===== src/rtl/charlie_pkg.sv =====
// Shared definitions for the Charlie sprite motion controller.
//   state_t      : motion sequencer states
//   MULTIPLIER   : fixed-point scale (1/64 pixel), FRAC_BITS its log2
//   SCREEN_*_MAX : last visible pixel column/row, SPRITE_W sprite width
//   to_fixed()   : pixel -> fixed-point helper
package charlie_pkg;

  typedef enum logic [2:0] {
    GROUND = 3'd0,
    RISE   = 3'd1,
    FALL   = 3'd2,
    HIT    = 3'd3,
    OVER   = 3'd4
  } state_t;

  localparam int MULTIPLIER   = 64;
  localparam int FRAC_BITS    = 6;
  localparam int SCREEN_X_MAX = 639;
  localparam int SCREEN_Y_MAX = 479;
  localparam int SPRITE_W     = 32;

  function automatic logic signed [31:0] to_fixed(input int px);
    return 32'(px * MULTIPLIER);
  endfunction

endpackage


===== src/rtl/edge_detect_rise.sv =====
// Rising-edge detector: one-clk pulse on the clk where `in` is high and
// was low on the previous clk.
//   clk, resetN : clock, async active-low reset
//   in          : level input
//   pulse       : in & ~in(previous clk)
module edge_detect_rise (
  input  logic clk,
  input  logic resetN,
  input  logic in,
  output logic pulse
);

  logic in_d;

  always_ff @(posedge clk or negedge resetN) begin
    if (!resetN) in_d <= 1'b0;
    else         in_d <= in;
  end

  assign pulse = in & ~in_d;

endmodule


===== src/rtl/charlie_motion_ctrl.sv =====
// Player sprite (Charlie) motion controller: walk, jump rise/fall/land,
// hit freeze with respawn, game over. Position kept in 1/64-pixel fixed point.
//   clk, resetN           : clock, async active-low reset
//   startOfFrame          : one-clk frame tick, gates all motion updates
//   key_jump/left/right   : keyboard levels
//   collision             : obstacle hit, level (may last several clks)
//   topLeftX/topLeftY     : sprite top-left in pixels
//   airborne, hit         : in RISE/FALL, in HIT
//   lives_left, game_over : remaining lives, in OVER
//
// state  | meaning
// GROUND | standing on ground, walking, waiting for a jump request
// RISE   | moving up, speed decaying by gravity
// FALL   | moving down until the ground line is reached
// HIT    | frozen for HIT_FRAMES frames after a collision
// OVER   | no lives left, frozen until reset
module charlie_motion_ctrl
  import charlie_pkg::*;
#(
  parameter int INITIAL_X  = 64,
  parameter int GROUND_Y   = 400,
  parameter int X_MAX      = SCREEN_X_MAX - SPRITE_W,
  parameter int X_SPEED    = 128,
  parameter int JUMP_SPEED = 512,
  parameter int GRAVITY    = 32,
  parameter int HIT_FRAMES = 60,
  parameter int LIVES      = 3
) (
  input  logic        clk,
  input  logic        resetN,
  input  logic        startOfFrame,
  input  logic        key_jump,
  input  logic        key_left,
  input  logic        key_right,
  input  logic        collision,
  output logic [10:0] topLeftX,
  output logic [10:0] topLeftY,
  output logic        airborne,
  output logic        hit,
  output logic [1:0]  lives_left,
  output logic        game_over
);

  localparam logic signed [31:0] X_INIT   = to_fixed(INITIAL_X);
  localparam logic signed [31:0] Y_GROUND = to_fixed(GROUND_Y);
  localparam logic signed [31:0] X_LIM    = to_fixed(X_MAX);
  localparam logic signed [31:0] X_STEP   = 32'(X_SPEED);
  localparam logic signed [31:0] V_JUMP   = 32'(-JUMP_SPEED);
  localparam logic signed [31:0] V_GRAV   = 32'(GRAVITY);
  localparam logic [6:0]         HIT_LOAD = 7'(HIT_FRAMES);
  localparam logic [1:0]         LIVES_0  = 2'(LIVES);

  state_t state, state_nx;
  logic signed [31:0] pos_x, pos_x_nx, pos_y, pos_y_nx, y_speed, y_speed_nx;
  logic signed [31:0] x_cand, x_clamped, y_cand, y_speed_g;
  logic [1:0] lives, lives_nx;
  logic [6:0] hit_cnt, hit_cnt_nx;
  logic jump_pend, jump_clr, jump_edge, in_motion;

  edge_detect_rise u_jump_edge (
    .clk    (clk),
    .resetN (resetN),
    .in     (key_jump),
    .pulse  (jump_edge)
  );

  assign in_motion = (state == GROUND) || (state == RISE) || (state == FALL);
  assign y_cand    = pos_y + y_speed;
  assign y_speed_g = y_speed + V_GRAV;

  // Opposing keys cancel; result clamped to the legal X range.
  always_comb begin
    x_cand = pos_x;
    if (key_right && !key_left)      x_cand = pos_x + X_STEP;
    else if (key_left && !key_right) x_cand = pos_x - X_STEP;
    if (x_cand < 0)          x_clamped = '0;
    else if (x_cand > X_LIM) x_clamped = X_LIM;
    else                     x_clamped = x_cand;
  end

  always_comb begin
    state_nx   = state;
    pos_x_nx   = pos_x;
    pos_y_nx   = pos_y;
    y_speed_nx = y_speed;
    lives_nx   = lives;
    hit_cnt_nx = hit_cnt;
    jump_clr   = 1'b0;
    case (state)
      GROUND, RISE, FALL: begin
        // Collision is checked first so it beats a jump or landing on the same clk.
        if (collision) begin
          state_nx   = HIT;
          lives_nx   = (lives != 2'd0) ? lives - 2'd1 : 2'd0;
          hit_cnt_nx = HIT_LOAD;
          jump_clr   = 1'b1;
        end else if (startOfFrame) begin
          pos_x_nx = x_clamped;
          if (state == GROUND) begin
            if (jump_pend) begin
              y_speed_nx = V_JUMP;
              jump_clr   = 1'b1;
              state_nx   = RISE;
            end
          end else if (state == RISE) begin
            pos_y_nx   = y_cand;
            y_speed_nx = y_speed_g;
            if (!y_speed_g[31]) state_nx = FALL;
          end else begin
            if (y_cand >= Y_GROUND) begin
              pos_y_nx   = Y_GROUND;
              y_speed_nx = '0;
              state_nx   = GROUND;
            end else begin
              pos_y_nx   = y_cand;
              y_speed_nx = y_speed_g;
            end
          end
        end
      end
      HIT: begin
        if (startOfFrame) begin
          if (hit_cnt == 7'd1) begin
            hit_cnt_nx = '0;
            if (lives != 2'd0) begin
              pos_x_nx   = X_INIT;
              pos_y_nx   = Y_GROUND;
              y_speed_nx = '0;
              state_nx   = GROUND;
            end else begin
              state_nx = OVER;
              jump_clr = 1'b1;
            end
          end else begin
            hit_cnt_nx = hit_cnt - 7'd1;
          end
        end
      end
      OVER: state_nx = OVER;
      default: state_nx = GROUND;
    endcase
  end

  always_ff @(posedge clk or negedge resetN) begin
    if (!resetN) begin
      state     <= GROUND;
      pos_x     <= X_INIT;
      pos_y     <= Y_GROUND;
      y_speed   <= '0;
      lives     <= LIVES_0;
      hit_cnt   <= '0;
      jump_pend <= 1'b0;
    end else begin
      state   <= state_nx;
      pos_x   <= pos_x_nx;
      pos_y   <= pos_y_nx;
      y_speed <= y_speed_nx;
      lives   <= lives_nx;
      hit_cnt <= hit_cnt_nx;
      // Jump presses are only remembered while Charlie can move.
      if (jump_clr)                    jump_pend <= 1'b0;
      else if (jump_edge && in_motion) jump_pend <= 1'b1;
    end
  end

  assign topLeftX   = 11'(pos_x >>> FRAC_BITS);
  assign topLeftY   = 11'(pos_y >>> FRAC_BITS);
  assign airborne   = (state == RISE) || (state == FALL);
  assign hit        = (state == HIT);
  assign game_over  = (state == OVER);
  assign lives_left = lives;

endmodule


===== config.mk =====
export PLATFORM = ihp-sg13g2
export DESIGN_NAME = charlie_motion_ctrl
export DESIGN_NICKNAME = d
export VERILOG_FILES = /design/src/rtl/charlie_pkg.sv /design/src/rtl/edge_detect_rise.sv /design/src/rtl/charlie_motion_ctrl.sv
export SDC_FILE = /design/constraint.sdc
export NUM_CORES = 1
export LEC_CHECK = 0
export BUFFER_PORTS_ARGS = -buffer_cell sg13g2_buf_2
export CAP_MARGIN = 20
export CORE_UTILIZATION = 25
export CTS_BUF_LIST = sg13g2_buf_16
export DETAILED_ROUTE_END_ITERATION = 7
export GPL_TIMING_DRIVEN = 0
export PLACE_DENSITY = 0.36
export SLEW_MARGIN = 0
export SYNTH_ARGS = -nofsm -noshare
export SYNTH_HDL_FRONTEND = slang
export SYNTH_HIERARCHICAL = 1
export SYNTH_SLANG_ARGS = --single-unit
export TNS_END_PERCENT = 30

===== constraint.sdc =====
create_clock -name clk -period 4.15 [get_ports clk]
set_input_delay 0.6225 -clock clk [delete_from_list [all_inputs] [get_ports clk]]
set_output_delay 0.6225 -clock clk [all_outputs]
set_load 0.05 [all_outputs]

==> results of run 1 <==
cell families (layout without fill, tap and decap cells):
| group | count (synthesis) | in the layout | synth area share, % |
|---|---|---|---|
| and+or+nand+nor | 375 | 375 | 28.51 |
| AOI/OAI and AO/OA | 252 | 252 | 20.89 |
| buffers and inverters | 156 | 251 | 11.62 |
| DFF | 78 | 78 | 31.75 |
| xor gates and xnor gates | 57 | 57 | 6.874 |
| muxes | 2 | 2 | 0.3015 |
| other | 1 | 1 | 0.06030 |
state kept, by name, indices dropped and copies added, names as in the netlist:
signal	flops
jump_pend	1
pos_y	27
lives_left	2
state	3
y_speed	27
hit_cnt	7
u_jump_edge/in_d	1
pos_x	10
stage by stage:
| stage | setup slack, ns | instance area [sq um] | hold slack, ns |
|---|---|---|---|
| 3_3_place_gp | 0.9269 | 12320 | 0.2869 |
| 6_report | 0.6145 | 13430 | 0.2927 |
| 5_1_grt | 0.2271 | 13430 | 0.3237 |
| 3_5_place_dp | 0.5283 | 12640 | 0.2916 |
| 2_1_floorplan | 1.782 | 12040 | 0.2698 |
| 4_1_cts | 0.5119 | 13430 | 0.2958 |
metal layers:
metal | vias up | global-route usage (%) | wire length (microns)
Metal1 | 3406 | - | -
Metal2 | 3111 | 16.23 | 17150
Metal3 | 101 | 11.90 | 16020
Metal4 | 0 | 0.2544 | 783
Metal5 | - | 0 | 0
cell type report:
cell class	count	area (sq um)
flip-flops and latches	78	3821
repair buffers	76	607.8
tie cells	1	7.258
plain buffers	99	1089
inverters	57	310.3
fillers	3311	33730
clock inverters	2	10.89
multi-input cells	686	6809
clock buffers	17	771.1
cell usage in the layout, fill, tap and decap left out, types with 27 or more instances in the layout:
master,Yosys,layout
inv_1,57,59
buf_2,17,48
a21oi_1,82,82
o21ai_1,102,102
dfrbpq_1,78,78
nand2_1,88,88
nor2_1,74,74
xnor2_1,45,45
nor3_1,27,27
buf_1,60,105
a22oi_1,27,27
nand3_1,38,38
path summary, 6_finish.rpt:
path                            slack, ns     endpoint       start  cells past startpoint
worst max-delay path                 0.61     pos_y[8]  y_speed[5]                     17
worst min-delay path                 0.29   hit_cnt[6]  hit_cnt[6]                      1
worst max register to register       0.61     pos_y[8]  y_speed[5]                     17
worst min register to register       0.29   hit_cnt[6]  hit_cnt[6]                      1
max in group asynchronous            2.56  y_speed[14]      resetN                      4
min in group asynchronous            0.83   y_speed[5]      resetN                      2
critical path, cell delays in order, from the launching register on:
cell and delay (ns):
dfrbpq_1 0.21, buf_16 0.09, buf_1 0.15, nand3_1 0.16
a22oi_1 0.23, a221oi_1 0.22, o21ai_1 0.32, a22oi_1 0.26
mux2_1 0.21, nand4_1 0.14, nor4_2 0.19, nand4_1 0.35
and2_1 0.18, buf_8 0.10, buf_16 0.08, buf_1 0.22
or4_1 0.25, o21ai_1 0.05
==> run summary, run 1 <==
hold_buf cts -> 0
# diodes -> 0
post-cts gate resize count -> 0
Synth Cell Area -> 12040 sq um
Final ANT Viol Nets -> 0
worst skew pair latency -> 0.22 ns
failing checks -> fanout limit
max-fanout violation count -> 1
Max Root-Sink Buffers -> 2
Post-Syn Nets -> 928
Ys Warns -> 4
grt ovf -> 0
initial drt markers -> 413
die width -> 254.4 microns
Synth area leaders -> dfrbpq_1, o21ai_1, a21oi_1
kind of critical path -> register to register
Seq cells post-synth -> 78
vias in the first global route -> 6782
DRC Markers -> 0
GRT Util Overall -> 6.991%
syn_area_per_cell -> 13.07 sq um
crit path max fanout -> 8
Layout area overhead -> 11.55%
Clock Skew -> 0.005415 ns
pin count of the biggest net entering global routing -> 17
Crit. End Element -> register
CP startpoint kind -> register
Row Count -> 57
outcome -> complete, but fails checks
post-DP HPWL -> 26.98 mm
RSZ-0062 raised after global routing -> no
Post-CTS Setup Bufs -> 0
clk sinks -> 78
Yosys top cell area share -> 31.75%
WL final -> 33.95 mm
Nets -> 1023
setup_tns -> 0 ns
Tapcells -> 0
routed wire length per instance -> 33.41 microns
Root Buffer -> buf_16
Yosys cell types -> 37
Tmin final -> 3.535 ns
cts bufs inserted -> 17
Initial Utilization -> 25.52%
1st-pass router iterations -> 5
final hold vios -> 0
via count -> 6618
Synth area leader -> dfrbpq_1
maximum clock rate -> 282.8 MHz
core box area -> 47160 sq um
Placed Cells -> 997
TritonCTS clock tree -> built
share of cells above drive strength 1 -> 10.04%
endpoints failing setup -> 0
Most used DFF post-synth -> dfrbpq_1
fin cells -> 1016
period utilization -> 85.19%
Commonest cells post-synth -> o21ai_1, nand2_1, a21oi_1, dfrbpq_1, nor2_1
synthesized instance count -> 921
H-Tree Level Count -> 4
Clock Pin Slew Worst Setup and Hold Paths -> 0.03 ns
first-pass GRT wire length -> 50.29 mm
Seq/Total Area, Yosys -> 31.75%
Final Util -> 28.47%
most numerous cell in the Yosys netlist -> o21ai_1
Worst Hold Class -> register to register
max cap viols -> 0
DIE HEIGHT -> 254.4 microns
normalized max-slew margin -> 81.74%
Final GP Congestion -> 0.4810
number of buffers added on ports -> 31
antenna violations before repair -> 0
I/O pin count -> 34
Die ar. -> 64730 sq um
Final Slew Violations -> 0
data required time of the worst path -> 4.24 ns
Slew @ Worst Pin -> 0.4578 ns
WP data arrival -> 3.62 ns
post-detailed-route via-to-cell ratio -> 6.514
Power of run 1 is not shown: default switching activity piles up to over one toggle a cycle in this logic, so the estimate is an artifact.
==> inputs of run 2 (changes only) <==
--- a/config.mk
+++ b/config.mk
@@ -12,6 +12,7 @@
 export DETAILED_ROUTE_END_ITERATION = 7
 export GPL_TIMING_DRIVEN = 0
 export PLACE_DENSITY = 0.36
+export REMOVE_ABC_BUFFERS = 1
 export SLEW_MARGIN = 0
 export SYNTH_ARGS = -nofsm -noshare
 export SYNTH_HDL_FRONTEND = slang
==> run 2 against run 1 <==
The flow still finishes with violations (fanout limit). Count of clock-buffer cells in the layout unchanged. Via count decreased by 4.3%. Flip-flop and latch count unchanged. Hold slack got worse by 0.0073 ns. Non-clock buffer count decreased by 79. Final cell count decreased by 7.8%. Routed wire length decreased by 9.7%. Worst setup slack got worse by 0.18 ns.
==> run summary, run 2 (synthesis results as in run 1) <==
via count -> 6334
Row Count -> 57
cts bufs inserted -> 17
data required time of the worst path -> 4.23 ns
GRT Util Overall -> 6.422%
routed wire length per instance -> 32.71 microns
DIE HEIGHT -> 254.4 microns
core box area -> 47160 sq um
Max Root-Sink Buffers -> 2
Layout area overhead -> 3.738%
1st-pass router iterations -> 4
Clock Pin Slew Worst Setup and Hold Paths -> 0.03 ns
Layout fillers -> 3319
Routed Metal2 length -> 15.57 mm
CP startpoint -> y_speed[13]
end of the critical path -> pos_y[17]
Clock Skew -> 0.004138 ns
vias in the first global route -> 6607
share of cells above drive strength 1 -> 6.937%
post-DP HPWL -> 24.01 mm
Final GP Congestion -> 0.4682
WL Metal4 -> 661 microns
worst skew pair latency -> 0.22 ns
CP startpoint kind -> register
Metal3 wire length -> 14.41 mm
Tmin final -> 3.715 ns
commonest cells after routing, fill and taps aside -> o21ai_1, nand2_1, a21oi_1
WP data arrival -> 3.79 ns
Reg-to-Reg Start -> y_speed[13]
setup_tns -> 0 ns
clk sinks -> 78
DRC Markers -> 0
max cap viols -> 0
Root Buffer -> buf_16
pin count of the biggest net entering global routing -> 17
Post-CTS Setup Bufs -> 0
maximum clock rate -> 269.2 MHz
Slew @ Worst Pin -> 0.6349 ns
outcome -> complete, but fails checks
Worst Hold Class -> register to register
commonest non-fill, non-tap cell in the layout -> o21ai_1
crit path max fanout -> 8
number of buffers added on ports -> 32
Final ANT Viol Nets -> 0
FF-to-FF End -> pos_y[17]
reg2reg path depth -> 16
H-Tree Level Count -> 4
leading registers by flop count -> pos_y x27, y_speed x27, pos_x x10
Tapcells -> 0
Nets -> 944
hold_buf cts -> 0
r2r setup slk -> 0.43 ns
first-pass GRT wire length -> 47.30 mm
endpoints failing setup -> 0
normalized max-slew margin -> 74.68%
die width -> 254.4 microns
WHS -> 0.2854 ns
failing checks -> fanout limit
I/O pin count -> 34
period utilization -> 89.52%
RSZ-0062 raised after global routing -> no
Final Slew Violations -> 0
# diodes -> 0
Initial Utilization -> 25.52%
TritonCTS clock tree -> built
max-fanout violation count -> 1
post-detailed-route via-to-cell ratio -> 6.760
WL final -> 30.65 mm
Die ar. -> 64730 sq um
final hold vios -> 0
placed inst area -> 11690 sq um
post-cts gate resize count -> 0
antenna violations before repair -> 0
Placed Cells -> 916
Crit. End Element -> register
initial drt markers -> 385
fin cells -> 937
grt ovf -> 0
Finished Cell Area -> 12490 sq um
kind of critical path -> register to register
## run 2: cell types whose count changed in the layout (fill, tap and decap cells not counted)
cell / change
buf_1: -42
buf_8: -13
buf_4: -7
buf_2: -15
buf_16: -2
## run 2: area by class of cell
class,count,area (sq um),area share (%)
Multi-Input combinational cell,686,6809,54.53
Sequential cell,78,3821,30.60
Clock buffer,17,771.1,6.176
Timing Repair Buffer,96,756.6,6.059
Inverter,57,310.3,2.485
Clock inverter,2,10.89,0.08718
Tie cell,1,7.258,0.05812
## run 2: how the worst min path moves through the flow
stage	cells after the start	slack, ns	from	end
6_report	2	0.29	pos_x[6]	pos_x[6]
5_1_grt	2	0.30	pos_x[6]	pos_x[6]
4_1_cts	2	0.29	pos_x[6]	pos_x[6]
3_5_place_dp	2	0.28	pos_x[6]	pos_x[6]
3_3_place_gp	1	0.28	hit_cnt[6]	hit_cnt[6]
2_1_floorplan	1	0.27	hit_cnt[6]	hit_cnt[6]
## run 2: critical path, cell delays in order, from the launching register on
cell and delay, ns:
dfrbpq_1 0.21, buf_1 0.18, xnor2_1 0.15, and3_1 0.19
and3_1 0.12, a221oi_1 0.46, xnor2_1 0.20, and4_1 0.19
nand4_1 0.14, nor4_2 0.19, nand4_1 0.34, a21oi_2 0.12
buf_1 0.18, buf_1 0.24, buf_1 0.26, nand2_2 0.26
o21ai_1 0.14
## run 2: routing by layer
layer | up-vias | part of all wire (%) | global-route usage (%)
Metal5 | - | 0 | 0
Metal4 | 0 | 2.2 | 0.08032
Metal3 | 88 | 47 | 10.94
Metal2 | 3005 | 51 | 15.06
Metal1 | 3241 | - | -
## run 2: metrics by stage
stage | setup slack [ns] | utilization [%]
floorplan | 1.287 | -
global placement | -0.5364 | 23.83
detailed placement | 0.3876 | 24.78
CTS | 0.3704 | 26.44
global route | 0.05001 | 26.48
finish | 0.4348 | 26.48
Power of run 2 is left out for the same reason.
